`config.mk`:
```
export PLATFORM = ihp-sg13g2
export DESIGN_NAME = hub75_scan_driver
export DESIGN_NICKNAME = d
export VERILOG_FILES = /design/src/rtl/hub75_pkg.sv /design/src/rtl/hub75_bcm_timer.sv /design/src/rtl/hub75_scan_driver.sv
export SDC_FILE = /design/constraint.sdc
export NUM_CORES = 1
export LEC_CHECK = 0
export BUFFER_PORTS_ARGS = -buffer_cell sg13g2_buf_1
export CORE_MARGIN = 20
export CORE_UTILIZATION = 60
export DETAILED_ROUTE_END_ITERATION = 16
export PLACE_DENSITY_LB_ADDON = 0.12
export SYNTH_ARGS = -nofsm -noshare
export SYNTH_HDL_FRONTEND = slang
export SYNTH_HIERARCHICAL = 1
export SYNTH_SLANG_ARGS = --single-unit
```
`constraint.sdc`:
```
create_clock -name clk_in -period 3.9 [get_ports clk_in]
set_input_delay 0.195 -clock clk_in [delete_from_list [all_inputs] [get_ports clk_in]]
set_output_delay 0.195 -clock clk_in [all_outputs]
set_load 0.05 [all_outputs]
```
`src/rtl/hub75_pkg.sv`:
```
// Shared types and width helpers for the HUB75 scan driver.
package hub75_pkg;

  typedef enum logic [2:0] {
    IDLE,
    FETCH,
    SHIFT,
    BLANK,
    LATCH,
    DISPLAY
  } state_t;

  localparam int unsigned PIX_BITS = 8;

  // Native framebuffer word layout, upper-half pixel in the high bits
  typedef struct packed {
    logic [PIX_BITS-1:0] r1;
    logic [PIX_BITS-1:0] g1;
    logic [PIX_BITS-1:0] b1;
    logic [PIX_BITS-1:0] r2;
    logic [PIX_BITS-1:0] g2;
    logic [PIX_BITS-1:0] b2;
  } pixel_pair_t;

  // Wide enough to hold the longest plane's on-time, BASE_ON << (BITS-1)
  function automatic int unsigned disp_cnt_w(input int unsigned base_on, input int unsigned bits);
    return $clog2(base_on << (bits - 1)) + 1;
  endfunction

endpackage

```
`src/rtl/hub75_bcm_timer.sv`:
```
// BCM on-time timer: counts one DISPLAY period of BASE_ON<<plane cycles.
// With HUB75_BRIGHTNESS_EN defined, OE is only requested for a scaled prefix.
module hub75_bcm_timer
  import hub75_pkg::*;
#(
  parameter int unsigned BASE_ON = 32,
  parameter int unsigned BITS    = 8,
  parameter int unsigned PLANE_W = $clog2(BITS)
) (
  input  logic               clk,
  input  logic               reset,
`ifdef HUB75_BRIGHTNESS_EN
  input  logic [7:0]         brightness,
`endif
  input  logic               load,
  input  logic               run,
  input  logic [PLANE_W-1:0] plane,
  output logic               done,
  output logic               oe_active
);

  localparam int unsigned CNT_W = disp_cnt_w(BASE_ON, BITS);

  logic [CNT_W-1:0] cnt;
  logic [CNT_W-1:0] on_cnt;
  logic [CNT_W-1:0] total;
  logic [CNT_W-1:0] on_cycles;

  assign total = CNT_W'(BASE_ON) << plane;

`ifdef HUB75_BRIGHTNESS_EN
  localparam int unsigned PROD_W = CNT_W + 8;
  logic [PROD_W-1:0] prod;
  assign prod      = PROD_W'(total) * PROD_W'(brightness);
  assign on_cycles = CNT_W'(prod >> 8);
`else
  assign on_cycles = total;
`endif

  // cnt = cycles remaining after this one; on_cnt = OE-low cycles still owed
  always_ff @(posedge clk) begin
    if (reset) begin
      cnt    <= '0;
      on_cnt <= '0;
    end else if (load) begin
      cnt    <= total - CNT_W'(1);
      on_cnt <= on_cycles;
    end else if (run) begin
      if (cnt != '0)    cnt    <= cnt - CNT_W'(1);
      if (on_cnt != '0) on_cnt <= on_cnt - CNT_W'(1);
    end
  end

  assign done = run && (cnt == '0);
  // Lookahead: whether OE should be low in the following cycle
  assign oe_active = load ? (on_cycles != '0) : (on_cnt > CNT_W'(1));

endmodule

```
`src/rtl/hub75_scan_driver.sv`:
```
// HUB75 double-scan panel driver: fetch/shift each row, latch, then BCM display.
// Optional HUB75_BRIGHTNESS_EN adds a global brightness input scaling OE time.
module hub75_scan_driver
  import hub75_pkg::*;
#(
  parameter int unsigned COLS      = 64,
  parameter int unsigned ROWS_HALF = 16,
  parameter int unsigned BITS      = 8,
  parameter int unsigned CLK_DIV   = 4,
  parameter int unsigned BASE_ON   = 32,
  parameter int unsigned ADDR_W    = $clog2(ROWS_HALF),
  parameter int unsigned COL_W     = $clog2(COLS)
) (
  input  logic                    clk_in,
  input  logic                    reset,
  input  logic                    enable,
`ifdef HUB75_BRIGHTNESS_EN
  input  logic [7:0]              brightness,
`endif
  output logic                    fb_rd_en,
  output logic [ADDR_W+COL_W-1:0] fb_addr,
  input  logic [6*BITS-1:0]       fb_data,
  output logic [5:0]              hub_rgb,
  output logic                    hub_clk,
  output logic                    hub_lat,
  output logic                    hub_oe_n,
  output logic [ADDR_W-1:0]       hub_addr,
  output logic                    frame_done
);

  localparam int unsigned PLANE_W = $clog2(BITS);
  localparam int unsigned DIV_W   = $clog2(CLK_DIV);
  localparam int unsigned HALF    = CLK_DIV / 2;
  localparam int unsigned IDX_W   = $clog2(6 * BITS);

  state_t             state, state_n;
  logic [COL_W-1:0]   col, col_n;
  logic [ADDR_W-1:0]  row, row_n;
  logic [PLANE_W-1:0] plane, plane_n;
  logic [DIV_W-1:0]   div_cnt, div_n;
  logic               lat_cnt, lat_n;
  logic               tmr_load, tmr_run, tmr_done, tmr_oe;
  logic               frame_end;
  logic               rd_d, clk_d, lat_d;
  logic [5:0]         rgb_sel;

  assign tmr_run = (state == DISPLAY);

  hub75_bcm_timer #(
    .BASE_ON (BASE_ON),
    .BITS    (BITS),
    .PLANE_W (PLANE_W)
  ) u_bcm_timer (
    .clk        (clk_in),
    .reset      (reset),
`ifdef HUB75_BRIGHTNESS_EN
    .brightness (brightness),
`endif
    .load       (tmr_load),
    .run        (tmr_run),
    .plane      (plane),
    .done       (tmr_done),
    .oe_active  (tmr_oe)
  );

  // Current bit-plane of each channel; channel c occupies fb_data[c*BITS +: BITS]
  always_comb begin
    rgb_sel = '0;
    for (int c = 0; c < 6; c++) begin
      rgb_sel[c] = fb_data[IDX_W'(c * BITS) + IDX_W'(plane)];
    end
  end

  // Next-state, counter and registered-output decode
  always_comb begin
    state_n   = state;
    col_n     = col;
    row_n     = row;
    plane_n   = plane;
    div_n     = div_cnt;
    lat_n     = lat_cnt;
    tmr_load  = 1'b0;
    frame_end = 1'b0;

    case (state)
      IDLE: begin
        if (enable) state_n = FETCH;
      end
      FETCH: begin
        state_n = SHIFT;
        div_n   = '0;
      end
      SHIFT: begin
        if (div_cnt == DIV_W'(CLK_DIV - 1)) begin
          div_n = '0;
          if (col == COL_W'(COLS - 1)) begin
            col_n   = '0;
            state_n = BLANK;
          end else begin
            col_n   = col + COL_W'(1);
            state_n = FETCH;
          end
        end else begin
          div_n = div_cnt + DIV_W'(1);
        end
      end
      BLANK: begin
        state_n = LATCH;
        lat_n   = 1'b0;
      end
      LATCH: begin
        if (lat_cnt) begin
          state_n  = DISPLAY;
          tmr_load = 1'b1;
        end else begin
          lat_n = 1'b1;
        end
      end
      DISPLAY: begin
        if (tmr_done) begin
          if (plane == PLANE_W'(BITS - 1)) begin
            plane_n = '0;
            if (row == ADDR_W'(ROWS_HALF - 1)) begin
              row_n     = '0;
              frame_end = 1'b1;
            end else begin
              row_n = row + ADDR_W'(1);
            end
          end else begin
            plane_n = plane + PLANE_W'(1);
          end
          state_n = enable ? FETCH : IDLE;
        end
      end
      default: state_n = IDLE;
    endcase

    rd_d  = (state_n == FETCH);
    clk_d = (state_n == SHIFT) && (div_n >= DIV_W'(HALF));
    lat_d = (state_n == LATCH);
  end

  // Pins are registered from the next-state decode so they line up with the state
  always_ff @(posedge clk_in) begin
    if (reset) begin
      state      <= IDLE;
      col        <= '0;
      row        <= '0;
      plane      <= '0;
      div_cnt    <= '0;
      lat_cnt    <= 1'b0;
      fb_rd_en   <= 1'b0;
      fb_addr    <= '0;
      hub_rgb    <= '0;
      hub_clk    <= 1'b0;
      hub_lat    <= 1'b0;
      hub_oe_n   <= 1'b1;
      hub_addr   <= '0;
      frame_done <= 1'b0;
    end else begin
      state      <= state_n;
      col        <= col_n;
      row        <= row_n;
      plane      <= plane_n;
      div_cnt    <= div_n;
      lat_cnt    <= lat_n;
      fb_rd_en   <= rd_d;
      fb_addr    <= {row_n, col_n};
      if ((state == SHIFT) && (div_cnt == '0)) hub_rgb <= rgb_sel;
      hub_clk    <= clk_d;
      hub_lat    <= lat_d;
      hub_oe_n   <= !((state_n == DISPLAY) && tmr_oe);
      if (state == BLANK) hub_addr <= row;
      frame_done <= frame_end;
    end
  end

endmodule

```
==> impl_metrics.ini, run 1 <==
[outcome]
outcome = finished with violations
failed_checks = fanout limit

[grt]
grt_max_degree = 17
grt_pass1_vias = 3390
grtUsageTotal_pct = 8.53
antenna_found_initial = 0
grt_pass1_wl_mm = 21.2
overflow = 0

[cells_and_area]
area_delta_synth_final_pct = 18.5
drive_gt1_share_pct = 5.04
fin_cells = 575
antenna_cells = 0
fin_nets = 624

[worst_setup_path]
critPathSlowestCell = nand4_1
path_class = reg2reg
arrival_ns = 2.01
worstPathMaxFanout = 8
worstPathCellList = buf_1, inv_1, nor4_1, buf_1, buf_1, nor4_1, nand4_1, nand2_1, o21ai_1, a21oi_1
slowest_delay_ns = 0.32
path_buf_inv = 4
cp-start-kind = flop
cp-end-kind = flop
worstPathRequired_ns = 4.10
path_delay_family = simple AND/OR/NAND/NOR gates
critPathMostFrequentCell = buf_1

[placement]
placed_cells = 554
post-place-ws_ns = 2.16
io_buffers = 75
gp_congestion = 0.591
hpwl_mm = 10.3

[drt]
num_vias = 3369
routed_via_density = 5.86
drt_first_iter_violations = 272
wirelength_mm = 13.1
wl_per_cell_um = 22.7
antenna_left = 0
first_pass_iters = 4
drc = 0

[sta]
worst_slew_pin_slew_ns = 0.480
report.final.slew_viol_count = 0
drv_fanout = 1
setup_viol = 0
hold_violations = 0
fin_crit_ns = 1.82
fmax_ghz = 0.551
rsz0062_at_grt = false
skew_ns = 0.00368
timing.final.ws_setup_ns = 2.08
final.setup.tns_ns = 0
hold_ws_ns = 0.135
fin_crit_sh_pct = 46.6
maxSlewHeadroom_pct = 80.9

[job]
maxCapViolations = 0

[clocking]
clock-sinks = 60
path_clk_slew_ns = 0.03
cts.htree.levels = 4
cts_hold_buf = 0
ctsResizeCount = 0
postCtsSetupBuffers = 0
cts-root-buf = buf_4
cts_tree = done
numCtsBuffers = 17
cts_buffer_depth = 2
clk_latency_ns = 0.33

[synthesis]
yosysTopAreaCellShare_pct = 42.9
ys_seq_elements = 60
yosysTopAreaCell = dfrbpq_1
synthTopCellsByCount = 60 x dfrbpq_1, 40 x nand2_1, 35 x nor2_1
synthMostInstantiatedCell = dfrbpq_1
syn_avg_cell_area_um2 = 16.6
synth.distinct_cells = 35
ys_seq_area_share_pct = 42.9
synthCells = 414
ys.flop_type = dfrbpq_1
yosysWarnings = 4
synth_area_um2 = 6860
synth_area_leaders = dfrbpq_1 43%, mux4_1 6.7%, o21ai_1 4.4%

[die]
die_w_um = 147
num_rows = 27
start_util_pct = 63.0
die_h_um = 147
tap_cells = 0
ios = 76
core-area_um2 = 10900
dieArea_um2 = 21600

[power_and_ir_drop]
p_per_area_nw_per_um2 = 175
max-vdd-ir-drop_v = 0.00164
power_w = 0.00142
p_leak_nw = 213

[worst_hold_path]
worstHoldPathType = in2reg
[placed cells by master (no fill, tap or decap)]
cell	count
nor4_1	10
nor3_1	21
and2_1	15
mux2_1	10
nand3b_1	3
buf_8	16
mux4_1	12
a22oi_1	6
buf_1	104
nand2b_1	5
xor2_1	2
and4_1	2
inv_1	20
nand4_1	5
a21oi_2	2
o21ai_1	33
nor2_1	35
nor4_2	8
a21o_1	9
xnor2_1	14
nand3_1	17
dfrbpq_1	60
nor2b_1	18
or3_1	3
nand2_1	40
a21oi_1	30
and3_1	4
nand2b_2	1
nand2_2	1
tiehi	60
buf_4	1
a221oi_1	3
or2_1	5
[routing by layer]
metal	GRT usage, %	vias to the layer above	routed length [µm]
Metal1	-	1784	-
Metal2	23.2	1489	7380
Metal3	12.3	96	5240
Metal4	0.0430	0	449
Metal5	0	-	0
[final timing paths]
kind                                          startpoint                            endpoint  slack [ns]  cells past startpoint
worst max-delay path                 state[2]$_SDFF_PP0_  u_bcm_timer/on_cnt[5]$_SDFFE_PP0P_        2.08                     10
worst min-delay path                               reset  u_bcm_timer/on_cnt[9]$_SDFFE_PP0P_        0.14                      4
worst max register to register       state[2]$_SDFF_PP0_  u_bcm_timer/on_cnt[5]$_SDFFE_PP0P_        2.08                     10
worst min register to register  hub_addr[2]$_SDFFE_PP0P_            hub_addr[2]$_SDFFE_PP0P_        0.30                      2
[kinds of logic after synthesis]
logic type | synth area share (%)
mux | 9.31
flops | 42.9
compound gates | 12.0
simple gates | 26.2
other cells | 0.212
xor+xnor | 3.39
buf+inv | 5.98
[cell type report]
| type | instances | area (µm²) |
|---|---|---|
| Inverter | 16 | 87.1 |
| Multi-Input combinational cell | 314 | 3490 |
| Tie cell | 60 | 435 |
| Timing Repair Buffer | 104 | 755 |
| Clock inverter | 4 | 21.8 |
| Sequential cell | 60 | 2940 |
| Fill cell | 488 | 2750 |
| Clock buffer | 17 | 392 |
[worst reg2reg max path, stage by stage (launching register included)]
cell and delay, ns:
dfrbpq_1 0.19, buf_1 0.14, inv_1 0.10, nor4_1 0.09, buf_1 0.14, buf_1 0.14, nor4_1 0.18, nand4_1 0.32
nand2_1 0.21, o21ai_1 0.10, a21oi_1 0.08
[power breakdown]
group | internal [W] | switching [W]
sequential | 0.000846 | 0.00000517
clock | 0.000311 | 0.000173
combinational | 0.0000323 | 0.0000535
total | 0.00119 | 0.000232
[registers in the layout, indices dropped and copies added (netlist names)]
| register | flops |
|---|---|
| u_bcm_timer/cnt | 13 |
| u_bcm_timer/on_cnt | 13 |
| fb_addr | 10 |
| hub_rgb | 6 |
| hub_addr | 4 |
| plane | 3 |
| state | 3 |
| div_cnt | 2 |
| fb_rd_en | 1 |
| frame_done | 1 |
| hub_clk | 1 |
| hub_lat | 1 |
| hub_oe_n | 1 |
| lat_cnt | 1 |
[through the flow]
stage,instance area (µm²),utilization [%]
finish,8120,74.7
global route,8120,74.7
CTS,8120,74.7
detailed placement,7710,70.9
global placement,7710,70.9
floorplan,7280,-
Power figures use the tool's default switching activity.
==> run 2, diff against run 1 <==
CORE_UTILIZATION = 57   (was 60)
clock period = 1.8 ns   (was 3.9 ns; I/O delays follow)
==> impl_metrics.ini, run 2 (same netlist as run 1, synthesis figures left out) <==
[outcome]
outcome = finished with violations
failed_checks = fanout limit

[clocking]
ctsResizeCount = 0
clock-sinks = 60
clk_latency_ns = 0.33
numCtsBuffers = 17
cts.htree.levels = 4
cts_tree = done
cts_buffer_depth = 2
cts_hold_buf = 1
postCtsSetupBuffers = 0
cts-root-buf = buf_4
path_clk_slew_ns = 0.03

[power_and_ir_drop]
p_int_w = 0.00258
seqPwrFrac_pct = 59.8
max-vdd-ir-drop_v = 0.00356
swShare_pct = 16.5
p_sw_w = 0.000508
p_clk_share_pct = 34.2
p_per_area_nw_per_um2 = 378
p_leak_nw = 250
power_frac_comb_pct = 6.0

[placement]
gp_congestion = 0.572
io_buffers = 75
hpwl_mm = 10.6
post-place-ws_ns = 0.198

[drt]
routed_via_density = 5.81
antenna_left = 0
num_vias = 3369
wirelength_mm = 13.3
first_pass_iters = 4
wl_per_cell_um = 22.9
drt_first_iter_violations = 214
drc = 0

[sta]
setup_viol = 0
hold_violations = 0
skew_ns = 0.00420
final.setup.tns_ns = 0
timing.final.ws_setup_ns = 0.192
hold_ws_ns = 0.101
drv_fanout = 1
rsz0062_at_grt = false
report.final.slew_viol_count = 0
maxSlewHeadroom_pct = 84.6
fin_crit_ns = 1.61
fin_crit_sh_pct = 89.3
fmax_ghz = 0.622
worst_slew_pin_slew_ns = 0.386

[grt]
overflow = 0
grt_max_degree = 17
grt_pass1_vias = 3319
grt_pass1_wl_mm = 20.9
grtUsageTotal_pct = 8.32
antenna_found_initial = 0

[cells_and_area]
top_regs = u_bcm_timer/cnt x13, u_bcm_timer/on_cnt x13, fb_addr x10
final_util_pct = 70.5
final_common_cell = buf_1
mostFrequentLayoutCells = 107 x buf_1, 60 x dfrbpq_1, 60 x tiehi
area_delta_synth_final_pct = 19.2
fin_nets = 629
antenna_cells = 0
drive_gt1_share_pct = 5.17

[worst_setup_path]
critPathSlowestCell = dfrbpq_1
slowest_delay_ns = 0.22
path_delay_family = simple AND/OR/NAND/NOR gates
arrival_ns = 1.82
cp-start-kind = flop
worstPathRequired_ns = 2.01
path_class = reg2reg
worstPathMaxFanout = 5
path_buf_inv = 1
cp-end-kind = flop
worstPathCellList = nand2b_1, nor2_1, inv_1, nor3_1, and2_1, and4_1, nand2_1, mux2_1

[die]
ios = 76
core-area_um2 = 11600
start_util_pct = 59.2
dieArea_um2 = 22400
die_h_um = 150
num_rows = 28
tap_cells = 0
die_w_um = 150

[worst_hold_path]
worstHoldPathType = in2reg

[job]
maxCapViolations = 0
==> run 2: cell type report <==
| class | instances | area, µm² |
|---|---|---|
| clock buffers | 17 | 392 |
| clock inverters | 4 | 21.8 |
| fillers | 578 | 3410 |
| inverters | 16 | 87.1 |
| multi-input cells | 314 | 3490 |
| flip-flops and latches | 60 | 2940 |
| tie cells | 60 | 435 |
| repair buffers | 109 | 802 |
==> run 2: worst reg2reg max path, delay by kind of cell, from the launching register on <==
kind,cells,stage delay (ns)
AND/OR/NAND/NOR,6,1.06
flip-flops,1,0.22
multiplexers,1,0.14
buffers and inverters,1,0.08
==> run 2: power groups by stage <==
stage          Clock (W)  Combinational, W  Sequential [W]
3_5_place_dp           0          0.000181         0.00186
6_report         0.00106          0.000186         0.00185
3_3_place_gp           0          0.000177         0.00186
5_1_grt          0.00114          0.000205         0.00185
2_1_floorplan          0          0.000113         0.00188
4_1_cts          0.00108          0.000184         0.00185
==> run 2: routing by layer <==
| layer | part of all wire (%) | track usage (%) | wire length, µm |
|---|---|---|---|
| Metal5 | 0 | 0 | 0 |
| Metal4 | 3.8 | 0 | 505 |
| Metal2 | 56 | 22.7 | 7480 |
| Metal3 | 40 | 11.9 | 5290 |
==> run 2: worst paths after layout <==
| check | start | end | slack, ns | cells after the start |
|---|---|---|---|---|
| hold / removal | enable | fb_rd_en$_SDFF_PP0_ | 0.10 | 5 |
| setup reg to reg | state[1]$_SDFF_PP0_ | fb_addr[6]$_SDFFE_PP0P_ | 0.19 | 8 |
| setup / recovery | state[1]$_SDFF_PP0_ | fb_addr[6]$_SDFFE_PP0P_ | 0.19 | 8 |
| hold reg to reg | hub_addr[3]$_SDFFE_PP0P_ | hub_addr[3]$_SDFFE_PP0P_ | 0.30 | 2 |
==> run 2: stage by stage <==
step	total power, W	cell area [µm²]	instances
after floorplan	0.00199	7280	472
after global placement	0.00204	7740	558
after detailed placement	0.00204	7740	558
after CTS	0.00311	8170	580
after global routing	0.00319	8170	580
final	0.00309	8170	580
==> run 3, diff against run 2 <==
CAP_MARGIN = 0   (was default)
MAX_ROUTING_LAYER = Metal4   (was default)
==> impl_metrics.ini, run 3 (same netlist as run 1, synthesis figures left out) <==
[outcome]
outcome = finished with violations
failed_checks = fanout limit

[die]
die_h_um = 150
tap_cells = 0
core-area_um2 = 11600
start_util_pct = 59.2
dieArea_um2 = 22400
die_w_um = 150
num_rows = 28
ios = 76

[grt]
grt_pass1_wl_mm = 20.9
overflow = 0
grt_max_degree = 17
grt_pass1_vias = 3337
antenna_found_initial = 0
grtUsageTotal_pct = 11.5

[clocking]
clk_latency_ns = 0.33
cts-root-buf = buf_4
numCtsBuffers = 17
cts_buffer_depth = 2
ctsResizeCount = 0
cts_tree = done
cts.htree.levels = 4
path_clk_slew_ns = 0.03
postCtsSetupBuffers = 0
clock-sinks = 60

[power_and_ir_drop]
p_per_area_nw_per_um2 = 378
max-vdd-ir-drop_v = 0.00357
p_leak_nw = 250

[sta]
hold_violations = 0
hold_ws_ns = 0.0994
fin_crit_sh_pct = 88.6
worst_slew_pin_slew_ns = 0.375
fmax_ghz = 0.627
drv_fanout = 1
rsz0062_at_grt = false
report.final.slew_viol_count = 0
setup_viol = 0
maxSlewHeadroom_pct = 85.0
timing.final.ws_setup_ns = 0.205
skew_ns = 0.00357
fin_crit_ns = 1.60
final.setup.tns_ns = 0

[worst_setup_path]
worstPathMaxFanout = 5
path_buf_inv = 1
reg2reg_setup_slack_ns = 0.20
r2r_start = state[1]$_SDFF_PP0_
worstPathCellList = nand2b_1, nor2_1, inv_1, nor3_1, nand2_1, nor4_2, nand2_1, mux2_1
worstPathRequired_ns = 2.01
critPathSlowestCell = dfrbpq_1
path_delay_family = simple AND/OR/NAND/NOR gates
arrival_ns = 1.81
path_class = reg2reg
r2r-end = fb_addr[9]$_SDFFE_PP0P_
critPathMostFrequentCell = nand2_1
reg2regPathDepth = 8
cp-start-kind = flop
cp-end-kind = flop
slowest_delay_ns = 0.22

[drt]
wirelength_mm = 13.2
routed_via_density = 5.78
first_pass_iters = 4
num_vias = 3353
wl_per_cell_um = 22.8
antenna_left = 0
drc = 0
drt_first_iter_violations = 214

[placement]
hpwl_mm = 10.6
gp_congestion = 0.718
io_buffers = 75
post-place-ws_ns = 0.198
placed_cells = 558

[cells_and_area]
drive_gt1_share_pct = 5.17
mostFrequentLayoutCells = 107 x buf_1, 60 x dfrbpq_1, 60 x tiehi
antenna_cells = 0
final_common_cell = buf_1
area_delta_synth_final_pct = 19.2
top_regs = u_bcm_timer/cnt x13, u_bcm_timer/on_cnt x13, fb_addr x10
fin_nets = 629
fin_cells = 580

[worst_hold_path]
holdPathEnd = fb_rd_en$_SDFF_PP0_
worstHoldPathType = in2reg
hp-start = enable
hold-path-cell-count = 5

[job]
maxCapViolations = 0
run 3: cell counts in the layout (fill, tap and decap cells not counted):
No cell type changed its count.
run 3: layout make-up:
class	instances	area [µm²]
multi-input cells	314	3490
fillers	578	3410
flip-flops and latches	60	2940
repair buffers	109	802
tie cells	60	435
clock buffers	17	392
inverters	16	87.1
clock inverters	4	21.8
run 3: how the worst max path moves through the flow:
| stage | from | slack, ns | endpoint | cells past startpoint |
|---|---|---|---|---|
| final | state[1]$_SDFF_PP0_ | 0.20 | fb_addr[9]$_SDFFE_PP0P_ | 8 |
| after global routing | state[1]$_SDFF_PP0_ | 0.02 | fb_addr[9]$_SDFFE_PP0P_ | 8 |
| after CTS | state[1]$_SDFF_PP0_ | 0.19 | fb_addr[9]$_SDFFE_PP0P_ | 8 |
| after detailed placement | state[1]$_SDFF_PP0_ | 0.20 | fb_addr[9]$_SDFFE_PP0P_ | 8 |
| after global placement | state[1]$_SDFF_PP0_ | 0.24 | fb_addr[6]$_SDFFE_PP0P_ | 8 |
| after floorplan | state[0]$_SDFF_PP0_ | 0.39 | u_bcm_timer/on_cnt[5]$_SDFFE_PP0P_ | 9 |
run 3: tightest hold or removal path, cell delays in order:
cell	delay (ns)
buf_1	0.06
inv_1	0.03
a22oi_1	0.06
a21oi_1	0.10
nor3_1	0.05
run 3: per-stage QoR:
step	instance area, µm²	utilization [%]	total power [W]
floorplan	7280	-	0.00199
global placement	7740	66.8	0.00204
detailed placement	7740	66.8	0.00204
CTS	8170	70.5	0.00311
global route	8170	70.5	0.00319
finish	8170	70.5	0.00308
run 3: report_power, final:
part	internal (W)	switching, W
Sequential	0.00183	0.0000130
Combinational	0.0000715	0.000113
Clock	0.000674	0.000380
Total	0.00258	0.000506
run 3: routing by layer:
layer | part of all wire, % | vias up | global-route usage [%] | wire length (µm)
Metal1 | - | 1800 | - | -
Metal2 | 56 | 1444 | 22.7 | 7370
Metal3 | 40 | 109 | 11.9 | 5270
Metal4 | 4.5 | 0 | 0 | 592
Metal5 | 0 | - | - | 0
run 3: what timing repair did:
item | in CTS | in global routing
endpoints found under the hold margin | 3 | 0
hold buffers | 1 | 0
endpoints found under the setup margin | 0 | 0
